## src/rtl/weight_fetch_ctrl.sv

```systemverilog
// -----------------------------------------------------------------------------
// weight_fetch_ctrl
// Read sequencer for the weight SRAM. A job fetches num_words consecutive
// words starting at base_addr. Reads are issued only when a FIFO slot is
// guaranteed for the returning word (1-cycle SRAM read latency). Words are
// presented to the PE array on a valid/ready stream with full backpressure.
//
// Ports:
//   clk, rst           clock / asynchronous active-high reset
//   start              job request, sampled only while idle
//   base_addr          first word address of the job
//   num_words          number of words to fetch (0 allowed)
//   busy               high from accepted start until done
//   done               1-cycle pulse, job complete (all words consumed)
//   err                1-cycle pulse, job rejected (address range violation)
//   sram_csb           SRAM chip enable, active-low
//   sram_wsb           SRAM write enable, active-low, tied high
//   sram_raddr         SRAM read address
//   sram_rdata         SRAM read data (valid the cycle after a request)
//   w_valid/w_ready    output stream handshake
//   w_data             output weight word (FIFO head)
// -----------------------------------------------------------------------------
module weight_fetch_ctrl #(
   parameter int ADDR_W     = 15,
   parameter int DATA_W     = 80,
   parameter int MEM_DEPTH  = 20250,
   parameter int FIFO_DEPTH = 4
) (
   input  logic              clk,
   input  logic              rst,
   input  logic              start,
   input  logic [ADDR_W-1:0] base_addr,
   input  logic [ADDR_W-1:0] num_words,
   output logic              busy,
   output logic              done,
   output logic              err,
   output logic              sram_csb,
   output logic              sram_wsb,
   output logic [ADDR_W-1:0] sram_raddr,
   input  logic [DATA_W-1:0] sram_rdata,
   output logic              w_valid,
   output logic [DATA_W-1:0] w_data,
   input  logic              w_ready
);

   localparam int PTR_W = $clog2(FIFO_DEPTH);
   localparam int CNT_W = PTR_W + 1;

   typedef enum logic [1:0] {IDLE, FETCH, DRAIN} state_t;

   state_t            state;
   logic [ADDR_W-1:0] base_q;
   logic [ADDR_W-1:0] num_q;
   logic [ADDR_W-1:0] issued_q;
   logic [ADDR_W-1:0] raddr_q;
   logic              inflight_q;

   logic [DATA_W-1:0] fifo_mem [FIFO_DEPTH];
   logic [PTR_W-1:0]  wr_ptr;
   logic [PTR_W-1:0]  rd_ptr;
   logic [CNT_W-1:0]  fifo_cnt;

   logic [ADDR_W:0]   job_end;
   logic              range_bad;
   logic [CNT_W:0]    occupied;
   logic              issue;
   logic              last_issue;
   logic              push;
   logic              pop;

   // Range check uses one extra bit so base+num cannot wrap.
   assign job_end   = {1'b0, base_addr} + {1'b0, num_words};
   assign range_bad = job_end > (ADDR_W+1)'(MEM_DEPTH);

   // Credit: the in-flight word already owns a slot; same-cycle pops are
   // deliberately not credited so the FIFO can never overflow.
   assign occupied   = {1'b0, fifo_cnt} + (CNT_W+1)'(inflight_q);
   assign issue      = (state == FETCH) && (issued_q < num_q) &&
                       (occupied < (CNT_W+1)'(FIFO_DEPTH));
   assign last_issue = issue && ((issued_q + ADDR_W'(1)) == num_q);

   // Returning read data is always pushed the cycle after its request.
   assign push    = inflight_q;
   assign w_valid = (fifo_cnt != '0);
   assign pop     = w_valid && w_ready;
   assign w_data  = w_valid ? fifo_mem[rd_ptr] : '0;

   // Read port decoded straight from registered state; address holds when idle.
   assign sram_csb   = !issue;
   assign sram_wsb   = 1'b1;
   assign sram_raddr = issue ? (base_q + issued_q) : raddr_q;

   always_ff @(posedge clk or posedge rst) begin
      if (rst) begin
         state      <= IDLE;
         busy       <= 1'b0;
         done       <= 1'b0;
         err        <= 1'b0;
         base_q     <= '0;
         num_q      <= '0;
         issued_q   <= '0;
         raddr_q    <= '0;
         inflight_q <= 1'b0;
         wr_ptr     <= '0;
         rd_ptr     <= '0;
         fifo_cnt   <= '0;
      end else begin
         done       <= 1'b0;
         err        <= 1'b0;
         inflight_q <= issue;

         if (issue) begin
            issued_q <= issued_q + ADDR_W'(1);
            raddr_q  <= sram_raddr;
         end

         if (push) wr_ptr <= wr_ptr + PTR_W'(1);
         if (pop)  rd_ptr <= rd_ptr + PTR_W'(1);
         case ({push, pop})
            2'b10:   fifo_cnt <= fifo_cnt + CNT_W'(1);
            2'b01:   fifo_cnt <= fifo_cnt - CNT_W'(1);
            default: fifo_cnt <= fifo_cnt;
         endcase

         case (state)
            IDLE: begin
               if (start) begin
                  if (range_bad) begin
                     err <= 1'b1;
                  end else if (num_words == '0) begin
                     done <= 1'b1;
                  end else begin
                     base_q   <= base_addr;
                     num_q    <= num_words;
                     issued_q <= '0;
                     busy     <= 1'b1;
                     state    <= FETCH;
                  end
               end
            end
            FETCH: begin
               if (last_issue) state <= DRAIN;
            end
            DRAIN: begin
               // Nothing in flight and the last buffered word leaves now.
               if (!inflight_q && (fifo_cnt == CNT_W'(1)) && pop) begin
                  state <= IDLE;
                  busy  <= 1'b0;
                  done  <= 1'b1;
               end
            end
            default: state <= IDLE;
         endcase
      end
   end

   // FIFO storage carries data only; occupancy gates its visibility.
   always_ff @(posedge clk) begin
      if (push) fifo_mem[wr_ptr] <= sram_rdata;
   end

endmodule

```

## config.mk

```make
export PLATFORM = asap7
export DESIGN_NAME = weight_fetch_ctrl
export DESIGN_NICKNAME = d
export VERILOG_FILES = /design/src/rtl/weight_fetch_ctrl.sv
export SDC_FILE = /design/constraint.sdc
export NUM_CORES = 1
export LEC_CHECK = 0
export ABC_AREA = 1
export BUFFER_PORTS_ARGS = -buffer_cell BUFx4_ASAP7_75t_R
export CORE_ASPECT_RATIO = 0.75
export CORE_UTILIZATION = 50
export CORNER = WC
export CTS_CLUSTER_SIZE = 8
export DETAILED_ROUTE_END_ITERATION = 7
export GPL_ROUTABILITY_DRIVEN = 0
export HOLD_SLACK_MARGIN = 6.0
export PLACE_DENSITY = 0.71
export SYNTH_ARGS = -nofsm -noshare
export SYNTH_HDL_FRONTEND = slang
export SYNTH_SLANG_ARGS = --single-unit
```

## constraint.sdc

```tcl
# times in ps, capacitances in fF
create_clock -name clk -period 800 [get_ports clk]
set_input_delay 80 -clock clk [delete_from_list [all_inputs] [get_ports clk]]
set_output_delay 80 -clock clk [all_outputs]
set_load 1 [all_outputs]
```

==> results of run 1 <==
[cells in the mapped netlist (18+ instances only)]
cell | instances | share of area, %
NAND2x2 | 43 | 2.0
NAND3x2 | 30 | 2.8
BUFx2 | 138 | 3.3
INVx1 | 111 | 1.6
DFFHQNx1 | 320 | 30
XOR2x2 | 51 | 2.6
NAND2x1 | 138 | 3.9
OA21x2 | 94 | 3.1
XNOR2x2 | 25 | 1.3
AND2x2 | 29 | 0.82
AND3x1 | 21 | 0.59
NOR2x1 | 318 | 9.0
OAI21x1 | 73 | 2.8
DFFASRHQNx1 | 73 | 8.9
BUFx6f | 18 | 0.85
AO21x1 | 596 | 17
AOI21x1 | 129 | 4.9
[per-layer routing]
metal / part of all wire [%] / routed length (µm) / GRT usage [%] / vias up
M1: - / - / - / 8474
M6: 0 / 0 / 0 / 0
M5: 3.7 / 253 / 2.80 / 0
M2: 41 / 2770 / 28.2 / 12200
M4: 9.6 / 654 / 2.53 / 217
M3: 46 / 3130 / 21.0 / 1248
M7: 0 / 0 / 0 / -
[power by group through the flow]
stage                     Sequential (mW)  Combinational [mW]  Clock (mW)
after global routing                 1.04                1.71       0.605
after global placement               1.03                1.57           0
after CTS                            1.02                1.61       0.585
final                                1.02                1.62       0.581
after detailed placement             1.03                1.58           0
after floorplan                      1.01                1.26           0
[area by class of cell]
type	instances	area, µm²
fill	2930	245
multi-input combinational	1618	167
sequential	393	121
timing repair buffer	508	44.9
clock buffer	70	18.3
tap	198	5.77
inverter	120	5.58
tie	74	3.24
clock inverter	3	1.09
[how the worst max path moves through the flow]
| stage | to | from | slack, ps |
|---|---|---|---|
| after CTS | sram_raddr[12] | base_q[0]$_DFFE_PP0P_ | -93 |
| final | sram_raddr[13] | base_q[0]$_DFFE_PP0P_ | -92 |
| after global routing | sram_raddr[12] | base_q[0]$_DFFE_PP0P_ | -135 |
| after global placement | sram_raddr[12] | issued_q[1]$_DFF_PP0_ | 37 |
| after floorplan | sram_raddr[12] | issued_q[0]$_DFF_PP0_ | 114 |
| after detailed placement | sram_raddr[12] | issued_q[1]$_DFF_PP0_ | 24 |
[cells by family after synthesis]
kind of cell	count (synthesis)	share of synthesized area (%)
AO/OA/AOI/OAI	913	28.6
AND/OR/NAND/NOR	619	20.8
flip-flops	393	39.1
buffers and inverters	294	7.03
XOR/XNOR	79	4.11
adder cells (fa/ha/maj)	7	0.391
other	1	0.0141
[flip-flops by register name, indices dropped and copies added, names as in the netlist]
register,count
issued_q,15
fifo_cnt,3
fifo_mem,320
rd_ptr,2
wr_ptr,2
err,1
busy,1
base_q,15
inflight_q,1
raddr_q,15
state,2
num_q,15
done,1
[what timing repair did]
item,CTS,global route
hold buffers,219,17
hold endpoints to repair,375,32
pin swaps,16,19
resized for setup,16,11
endpoints found under the setup margin,15,15
cloned,0,1
setup buffers,8,12
[metrics by stage]
stage | hold slack (ps) | TNS (ps)
5_1_grt | 6.20 | -991
6_report | 12.7 | -563
3_5_place_dp | 86.5 | 0
3_3_place_gp | 86.2 | 0
4_1_cts | 6.02 | -495
2_1_floorplan | 81.2 | 0
[cell usage in the layout, fill, tap and decap left out, drive strengths merged]
| cell type | n |
|---|---|
| AO22 | 2 |
| OA211 | 4 |
| OR5 | 1 |
| OAI22 | 5 |
| NOR3 | 3 |
| XNOR2 | 25 |
| BUF | 578 |
| DFFASRHQN | 73 |
| CKINVDC | 2 |
| MAJ | 3 |
| AOI22 | 2 |
| OA21 | 94 |
| AND5 | 1 |
| AND4 | 2 |
| AO221 | 1 |
| AOI21 | 129 |
| FA | 4 |
| NAND2 | 181 |
| AO21 | 596 |
| AOI211 | 7 |
| INV | 121 |
| TIEHI | 74 |
| AND2 | 37 |
| OR4 | 4 |
| NOR2 | 324 |
| OR3 | 10 |
| DFFHQN | 320 |
| NAND3 | 34 |
| XOR2 | 54 |
| AND3 | 21 |
| OR2 | 1 |
| OAI21 | 73 |
[worst register-to-register path, stage delays in order, from the launching register on]
cell         delay, ps
DFFASRHQNx1         91
NOR2x1              34
FAx1                40
INVx1               27
FAx1                51
INVx1               44
BUFx3               38
OAI21x1             16
OA21x2              38
INVx2               13
AND2x4              28
INVx2               11
AOI22x1             17
AO21x2              51
AOI21x1             20
OA21x2              34
XNOR2x2             56
BUFx2               32
AOI21x1             16
==> impl_metrics.tcl, run 1 <==
set metrics [dict create \
    status "complete, but fails checks" \
    violations "setup timing" \
    grt_overflow 0 \
    worst_path_dominant_cell_family "compound AO/OA/AOI/OAI gates" \
    holdPathStages 3 \
    cts_buffers 55 \
    grt_max_degree 84 \
    drive_gt1_share_pct 32.1 \
    power.switching_mw 1.13 \
    min_from "sram_rdata[24]" \
    crit_fanout 3 \
    drcViolationCount 0 \
    ctsLongestPathBuffers 3 \
    crit_cells 18 \
    post-place-ws_ps 23.6 \
    worstReg2RegEnd "raddr_q[13]$_DFFE_PP0P_" \
    wl_mm 6.80 \
    post-route-util_pct 59.9 \
    track_usage_pct 11.1 \
    netlist_instances 2306 \
    fin_area_um2 367 \
    insertion_delay_ps 148 \
    power_frac_seq_pct 31.7 \
    fin_skew_ps 17.2 \
    avgSynthCellArea_um2 0.134 \
    hold_class "in2reg" \
    cts_tree "done" \
    internal_power_mw 2.10 \
    diodes 0 \
    slowest_stage "DFFASRHQNx1" \
    crit_arrival_ps 812 \
    cts_sinks 393 \
    end_kind "output port" \
    post-route-period-util_pct 111 \
    finalCriticalPeriod_ps 892 \
    r2r_start "base_q[0]$_DFFE_PP0P_" \
    drv_slew 0 \
    die_h_um 23.5 \
    worst-path-buf-inv 6 \
    buffer_ports.inserted 213 \
    setup_viol 10 \
    area_growth_syn_to_layout_pct 18.5 \
    switching_share_pct 34.9 \
    pwr-share-clk_pct 18.0 \
    slowest_delay_ps 91 \
    ys_ff_latch 393 \
    max_freq_mhz 1120 \
    dpl_cell_area_um2 328 \
    dieArea_um2 723 \
    reg2reg_slack_ps 95 \
    boundaryPins 215 \
    dpl.cell_count 2654 \
    reg2reg_depth 18 \
    fin_ws_ps -91.8 \
    wire_per_inst_um 2.28 \
    grt_pass1_wl_mm 10.6 \
    peakVddDrop_mv 3.78 \
    power_density_nw_per_um2 8810 \
    crit_required_ps 720 \
    synth_area_um2 309 \
    worst-setup-path-type "reg2out" \
    synthArstFlopShare_pct 18.6 \
    power_mw 3.23 \
    placeableCoreArea_um2 612 \
    drtIter0Drc 374 \
    synth_cell_type_count 45 \
    cts-root-buf "BUFx8" \
    synth_ff_type "DFFHQNx1" \
    ys_seq_area_share_pct 39.1 \
    holdPathEnd "fifo_mem[3][24]$_DFFE_PP_" \
    num_rows 79 \
    startpoint_type "flop" \
    vias_per_cell 7.42 \
    p_leak_nw 4130 \
    grt_pass1_vias 20600 \
    nNetsFinal 2888 \
    drt_pass1_iterations 4 \
    drtAntennaViolNets 0 \
    rsz0062_at_grt "true" \
    hpwl_mm 4.29 \
    die_w_um 30.7 \
    hold_viol_final 0 \
    start_util_pct 50.6 \
    vias 22100 \
    yosysWarnings 1 \
    cts_max_level 2 \
    power_frac_comb_pct 50.3 \
    worst_pin_slew_ps 274 \
    final_cells 2984 \
    slew_headroom_pct 14.3 \
    cap_violations 0 \
    clk_pin_slew_ps 16 \
    crit_chain "NOR2x1, FAx1, INVx1, FAx1, INVx1, BUFx3, OAI21x1, OA21x2, INVx2, AND2x4, INVx2, AOI22x1, AO21x2, AOI21x1, OA21x2, XNOR2x2, AOI21x1, BUFx6f" \
]
No activity file was read; power rests on OpenSTA's default activity.
==> inputs of run 2 (changes only) <==
--- a/config.mk
+++ b/config.mk
@@ -6,15 +6,16 @@
 export NUM_CORES = 1
 export LEC_CHECK = 0
 export ABC_AREA = 1
-export BUFFER_PORTS_ARGS = -buffer_cell BUFx4_ASAP7_75t_R
 export CORE_ASPECT_RATIO = 0.75
 export CORE_UTILIZATION = 50
 export CORNER = WC
 export CTS_CLUSTER_SIZE = 8
 export DETAILED_ROUTE_END_ITERATION = 7
+export DONT_BUFFER_PORTS = 1
 export GPL_ROUTABILITY_DRIVEN = 0
 export HOLD_SLACK_MARGIN = 6.0
-export PLACE_DENSITY = 0.71
+export PLACE_DENSITY = 0.68
+export RECOVER_POWER = 25
 export SYNTH_ARGS = -nofsm -noshare
 export SYNTH_HDL_FRONTEND = slang
 export SYNTH_SLANG_ARGS = --single-unit
==> run 2 against run 1 <==
The flow finishes with violations (slew limit, setup timing). Flip-flop and latch count stayed put. Register-to-register slack improved by 40 ps. Final cell count shrank 1.6%. Sequential share of layout area up 0.98 points.
==> impl_metrics.tcl, run 2 (same netlist as run 1, synthesis figures left out) <==
set metrics [dict create \
    clk_pin_slew_ps 17 \
    grt_max_degree 104 \
    crit_arrival_ps 749 \
    crit_required_ps 720 \
    power.switching_mw 1.11 \
    grt_overflow 0 \
    wire_per_inst_um 2.34 \
    wl_mm 6.87 \
    vias 22100 \
    area_growth_syn_to_layout_pct 15.0 \
    status "complete, but fails checks" \
    min_from "num_words[9]" \
    nNetsFinal 2844 \
    peakVddDrop_mv 3.54 \
    rsz0062_at_grt "true" \
    drtIter0Drc 356 \
    die_w_um 30.7 \
    ctsLongestPathBuffers 3 \
    worst-setup-path-type "reg2out" \
    top_register "fifo_mem" \
    startpoint_type "flop" \
    num_rows 79 \
    hpwl_mm 4.21 \
    diodes 0 \
    track_usage_pct 11.2 \
    setup_viol 6 \
    wl_m4_um 755 \
    fin_ws_ps -28.8 \
    dr_wl_m3_mm 3.13 \
    p_leak_nw 3890 \
    power_frac_comb_pct 48.6 \
    cts_max_level 2 \
    placeableCoreArea_um2 612 \
    insertion_delay_ps 146 \
    power_frac_seq_pct 32.9 \
    start_util_pct 50.6 \
    vias_per_cell 7.52 \
    r2r_start "issued_q[0]$_DFF_PP0_" \
    worst_pin_slew_ps 540 \
    setup_tns_ps -90.6 \
    cap_violations 0 \
    fin_hold_ws_ps 13.7 \
    drtAntennaViolNets 0 \
    grt_pass1_vias 20100 \
    cts_buffers 55 \
    drv_slew 248 \
    cts-root-buf "BUFx8" \
    critPathLaunch "issued_q[0]$_DFF_PP0_" \
    crit_fanout 3 \
    hold_class "in2reg" \
    drt_pass1_iterations 7 \
    post-route-period-util_pct 104 \
    slew_headroom_pct -68.8 \
    violations "slew limit, setup timing" \
    internal_power_mw 1.99 \
    pwr-share-clk_pct 18.5 \
    fin_skew_ps 18.6 \
    cts_tree "done" \
    drcViolationCount 0 \
    die_h_um 23.5 \
    buffer_ports.inserted 0 \
    finalCriticalPeriod_ps 829 \
    end_kind "output port" \
    boundaryPins 215 \
    grt_pass1_wl_mm 10.6 \
    drive_gt1_share_pct 30.7 \
    cts_sinks 393 \
    largest_reg_flops 320 \
    switching_share_pct 35.8 \
    max_freq_mhz 1210 \
    hold_viol_final 0 \
    mostFrequentLayoutCells "AO21x1 (596), BUFx2 (454), DFFHQNx1 (320)" \
    wl_m2_mm 2.75 \
    power_density_nw_per_um2 8730 \
    dieArea_um2 723 \
    final_common_cell "AO21x1" \
]
run 2: cell types whose count changed in the layout (fill, tap and decap cells not counted), sizes merged:
cell / previous run / this run
INV: 121 / 122
BUF: 578 / 530
run 2: per-stage QoR:
step	std cells	util [%]	total power [mW]	area (µm²)	setup slack (ps)
2_1_floorplan	2379	-	2.27	313	114
3_3_place_gp	2435	49.9	2.38	305	73.9
3_5_place_dp	2435	49.9	2.40	305	72.9
4_1_cts	2934	58.2	3.09	356	-40.5
5_1_grt	2937	58.2	3.22	356	-57.9
6_report	2937	58.2	3.11	356	-28.8
run 2: per-layer routing:
| metal | share of wire [%] | GRT usage (%) |
|---|---|---|
| M2 | 40 | 28.1 |
| M3 | 46 | 21.3 |
| M4 | 11 | 3.03 |
| M5 | 3.4 | 2.43 |
| M6 | 0 | 0 |
| M7 | 0 | 0 |
run 2: repair_timing:
action	CTS	global route
pin swaps	8	9
hold endpoints to repair	402	0
setup endpoints to repair	15	15
setup buffers	11	3
gates cloned	0	1
hold buffers	418	0
run 2: critical path, cell delays in order, from the launching register on:
cell and delay (ps):
DFFASRHQNx1 91, NOR2x1 31, FAx1 36, INVx1 27, FAx1 46, INVx1 41
FAx1 45, OA211x2 53, AO21x1 30, NOR2x1 21, OA21x2 42, AOI21x1 28
INVx1 25, AOI21x1 25, AND2x2 38, OAI22x1 20
run 2: power by group through the flow:
stage               Sequential (mW)  Combinational [mW]  Clock (mW)
global placement               1.03                1.36           0
finish                         1.02                1.51       0.575
global route                   1.04                1.59       0.598
CTS                            1.02                1.49       0.579
detailed placement             1.03                1.37           0
floorplan                      1.01                1.26           0
run 2: cell type report:
class / instances / area (µm²)
multi-input cells: 1618 / 167
repair buffers: 463 / 34.6
well taps: 198 / 5.77
fillers: 2984 / 256
clock buffers: 67 / 17.8
clock inverters: 3 / 1.21
repair inverters: 1 / 0.0875
inverters: 120 / 5.57
flip-flops and latches: 393 / 121
tie cells: 74 / 3.24
run 2: worst paths after layout:
check / cells after the start / end / slack (ps)
max: 15 / sram_raddr[12] / -29
min: 4 / done$_DFF_PP0_ / 14
max reg2reg: 16 / raddr_q[12]$_DFFE_PP0P_ / 134
min reg2reg: 1 / raddr_q[10]$_DFFE_PP0P_ / 89
max in group asynchronous: 4 / num_q[4]$_DFFE_PP0P_ / 602
min in group asynchronous: 4 / num_q[8]$_DFFE_PP0P_ / 79
==> inputs of run 3 (changes only) <==
--- a/config.mk
+++ b/config.mk
@@ -14,7 +14,7 @@
 export DONT_BUFFER_PORTS = 1
 export GPL_ROUTABILITY_DRIVEN = 0
 export HOLD_SLACK_MARGIN = 6.0
-export PLACE_DENSITY = 0.68
+export PLACE_DENSITY = 0.7
 export RECOVER_POWER = 25
 export SYNTH_ARGS = -nofsm -noshare
 export SYNTH_HDL_FRONTEND = slang
==> constraint.sdc (replaced) <==
# times in ps, capacitances in fF
create_clock -name clk -period 690 [get_ports clk]
set_input_delay 138 -clock clk [delete_from_list [all_inputs] [get_ports clk]]
set_output_delay 138 -clock clk [all_outputs]
set_load 1 [all_outputs]
==> run 3 against run 2 <==
The run still ends with slew limit, setup timing unresolved. Final cell count fell by 8.0%. First-iteration DRC count increased by 45%. Core utilization fell by 2.4 points. Setup slack worse by 180 ps. Clock skew up 0.65 ps. Clock power rose by 16%. Sequential power up 16%. Flip-flop and latch count stayed put. Non-clock buffer count shrank 237. Combinational power increased by 13%. Register-to-register slack worse by 95 ps. Largest power group unchanged.
==> impl_metrics.tcl, run 3 (same netlist as run 1, synthesis figures left out) <==
set metrics [dict create \
    dpl_cell_area_um2 310 \
    setup_viol 16 \
    start_util_pct 50.6 \
    startpoint_type "flop" \
    area_growth_syn_to_layout_pct 10.3 \
    hold_viol_final 0 \
    drtAntennaViolNets 0 \
    status "complete, but fails checks" \
    finalCriticalPeriod_ps 898 \
    drv_slew 100 \
    grt_overflow 0 \
    rsz0062_at_grt "true" \
    insertion_delay_ps 148 \
    crit_required_ps 552 \
    drcViolationCount 0 \
    wl_m2_mm 2.62 \
    cap_violations 0 \
    track_usage_pct 10.6 \
    die_w_um 30.7 \
    placeableCoreArea_um2 612 \
    top_register "fifo_mem" \
    setup_tns_ps -2224 \
    mostFrequentLayoutCells "AO21x1 (596), DFFHQNx1 (320), NOR2x1 (315)" \
    dpl.cell_count 2485 \
    slowest_stage "DFFASRHQNx1" \
    hold_class "in2reg" \
    num_rows 79 \
    dr_wl_m3_mm 2.92 \
    post-route-period-util_pct 130 \
    grt_pass1_wl_mm 10.0 \
    cts_tree "done" \
    vias_per_cell 7.67 \
    p_leak_nw 3710 \
    cts_sinks 393 \
    violations "slew limit, setup timing" \
    wl_m4_um 740 \
    largest_reg_flops 320 \
    cts-root-buf "BUFx8" \
    final_cells 2702 \
    wl_mm 6.52 \
    crit_chain "NOR2x1, FAx1, INVx1, FAx1, INVx1, FAx1, OA211x2, AO21x1, NOR2x1, OA21x2, AOI21x1, INVx1, AOI21x1, AND2x2, OAI22x1" \
    crit_fanout 3 \
    slew_headroom_pct -120 \
    drive_gt1_share_pct 24.5 \
    grt_max_degree 87 \
    drtIter0Drc 516 \
    clk_pin_slew_ps 17 \
    max_freq_mhz 1110 \
    boundaryPins 215 \
    peakVddDrop_mv 3.87 \
    diodes 0 \
    worst-setup-path-type "reg2out" \
    die_h_um 23.5 \
    drt_pass1_iterations 4 \
    worst_path_dominant_cell_family "compound AO/OA/AOI/OAI gates" \
    holdPathStages 2 \
    power_density_nw_per_um2 10400 \
    wire_per_inst_um 2.41 \
    grt_pass1_vias 18900 \
    slowest_delay_ps 91 \
    crit_arrival_ps 760 \
    fin_area_um2 341 \
    final_common_cell "AO21x1" \
    ctsLongestPathBuffers 3 \
    nNetsFinal 2608 \
    end_kind "output port" \
    worst_pin_slew_ps 705 \
    worst-path-buf-inv 3 \
    crit_cells 15 \
    reg2reg_depth 13 \
    cts_max_level 2 \
    cts_buffers 55 \
    fin_ws_ps -208 \
    fin_skew_ps 19.2 \
    buffer_ports.inserted 0 \
    hpwl_mm 4.25 \
    vias 20700 \
    dieArea_um2 723 \
]
## run 3: layer usage
| metal | vias up | global-route usage, % | share of wire (%) |
|---|---|---|---|
| M1 | 7913 | - | - |
| M6 | 0 | 0 | 0 |
| M3 | 1276 | 19.7 | 45 |
| M5 | 4 | 2.47 | 3.7 |
| M4 | 257 | 3.11 | 11 |
| M7 | - | 0 | 0 |
| M2 | 11300 | 26.9 | 40 |
## run 3: final timing paths
check	start	endpoint	slack [ps]
min	sram_rdata[64]	fifo_mem[0][64]$_DFFE_PP_	30
min reg2reg	raddr_q[5]$_DFFE_PP0P_	raddr_q[5]$_DFFE_PP0P_	88
max in group asynchronous	rst	wr_ptr[1]$_DFFE_PP0P_	227
max reg2reg	issued_q[4]$_DFF_PP0_	issued_q[11]$_DFF_PP0_	39
max	base_q[0]$_DFFE_PP0P_	sram_raddr[12]	-208
min in group asynchronous	rst	raddr_q[0]$_DFFE_PP0P_	154
## run 3: power breakdown
group | total [mW] | internal [mW] | switching, mW
Combinational | 1.71 | 0.842 | 0.864
Sequential | 1.18 | 0.999 | 0.179
Clock | 0.669 | 0.437 | 0.231
Total | 3.56 | 2.28 | 1.27
## run 3: cell type report
class | instances | area (µm²)
timing repair buffer | 226 | 19.2
clock inverter | 3 | 1.09
multi-input combinational | 1618 | 167
fill | 2898 | 270
tap | 198 | 5.77
tie | 74 | 3.24
timing repair inverter | 2 | 0.160
sequential | 393 | 121
clock buffer | 68 | 18.1
inverter | 120 | 5.66
## run 3: through the flow
stage / hold slack (ps) / setup WS (ps) / utilization (%) / power, mW
after floorplan: 81.2 / -50.0 / - / 2.64
after global placement: 86.5 / -49.2 / 50.6 / 2.78
after detailed placement: 88.0 / -53.0 / 50.6 / 2.80
after CTS: 14.8 / -214 / 55.6 / 3.55
after global routing: 21.7 / -249 / 55.8 / 3.69
final: 30.4 / -208 / 55.8 / 3.56
## run 3: what timing repair did
action	CTS	global route
setup endpoints to repair	16	53
pin swaps	8	10
setup buffers	21	16
endpoints found under the hold margin	351	0
cloned	4	1
hold buffers	111	0
gates resized for setup	28	11
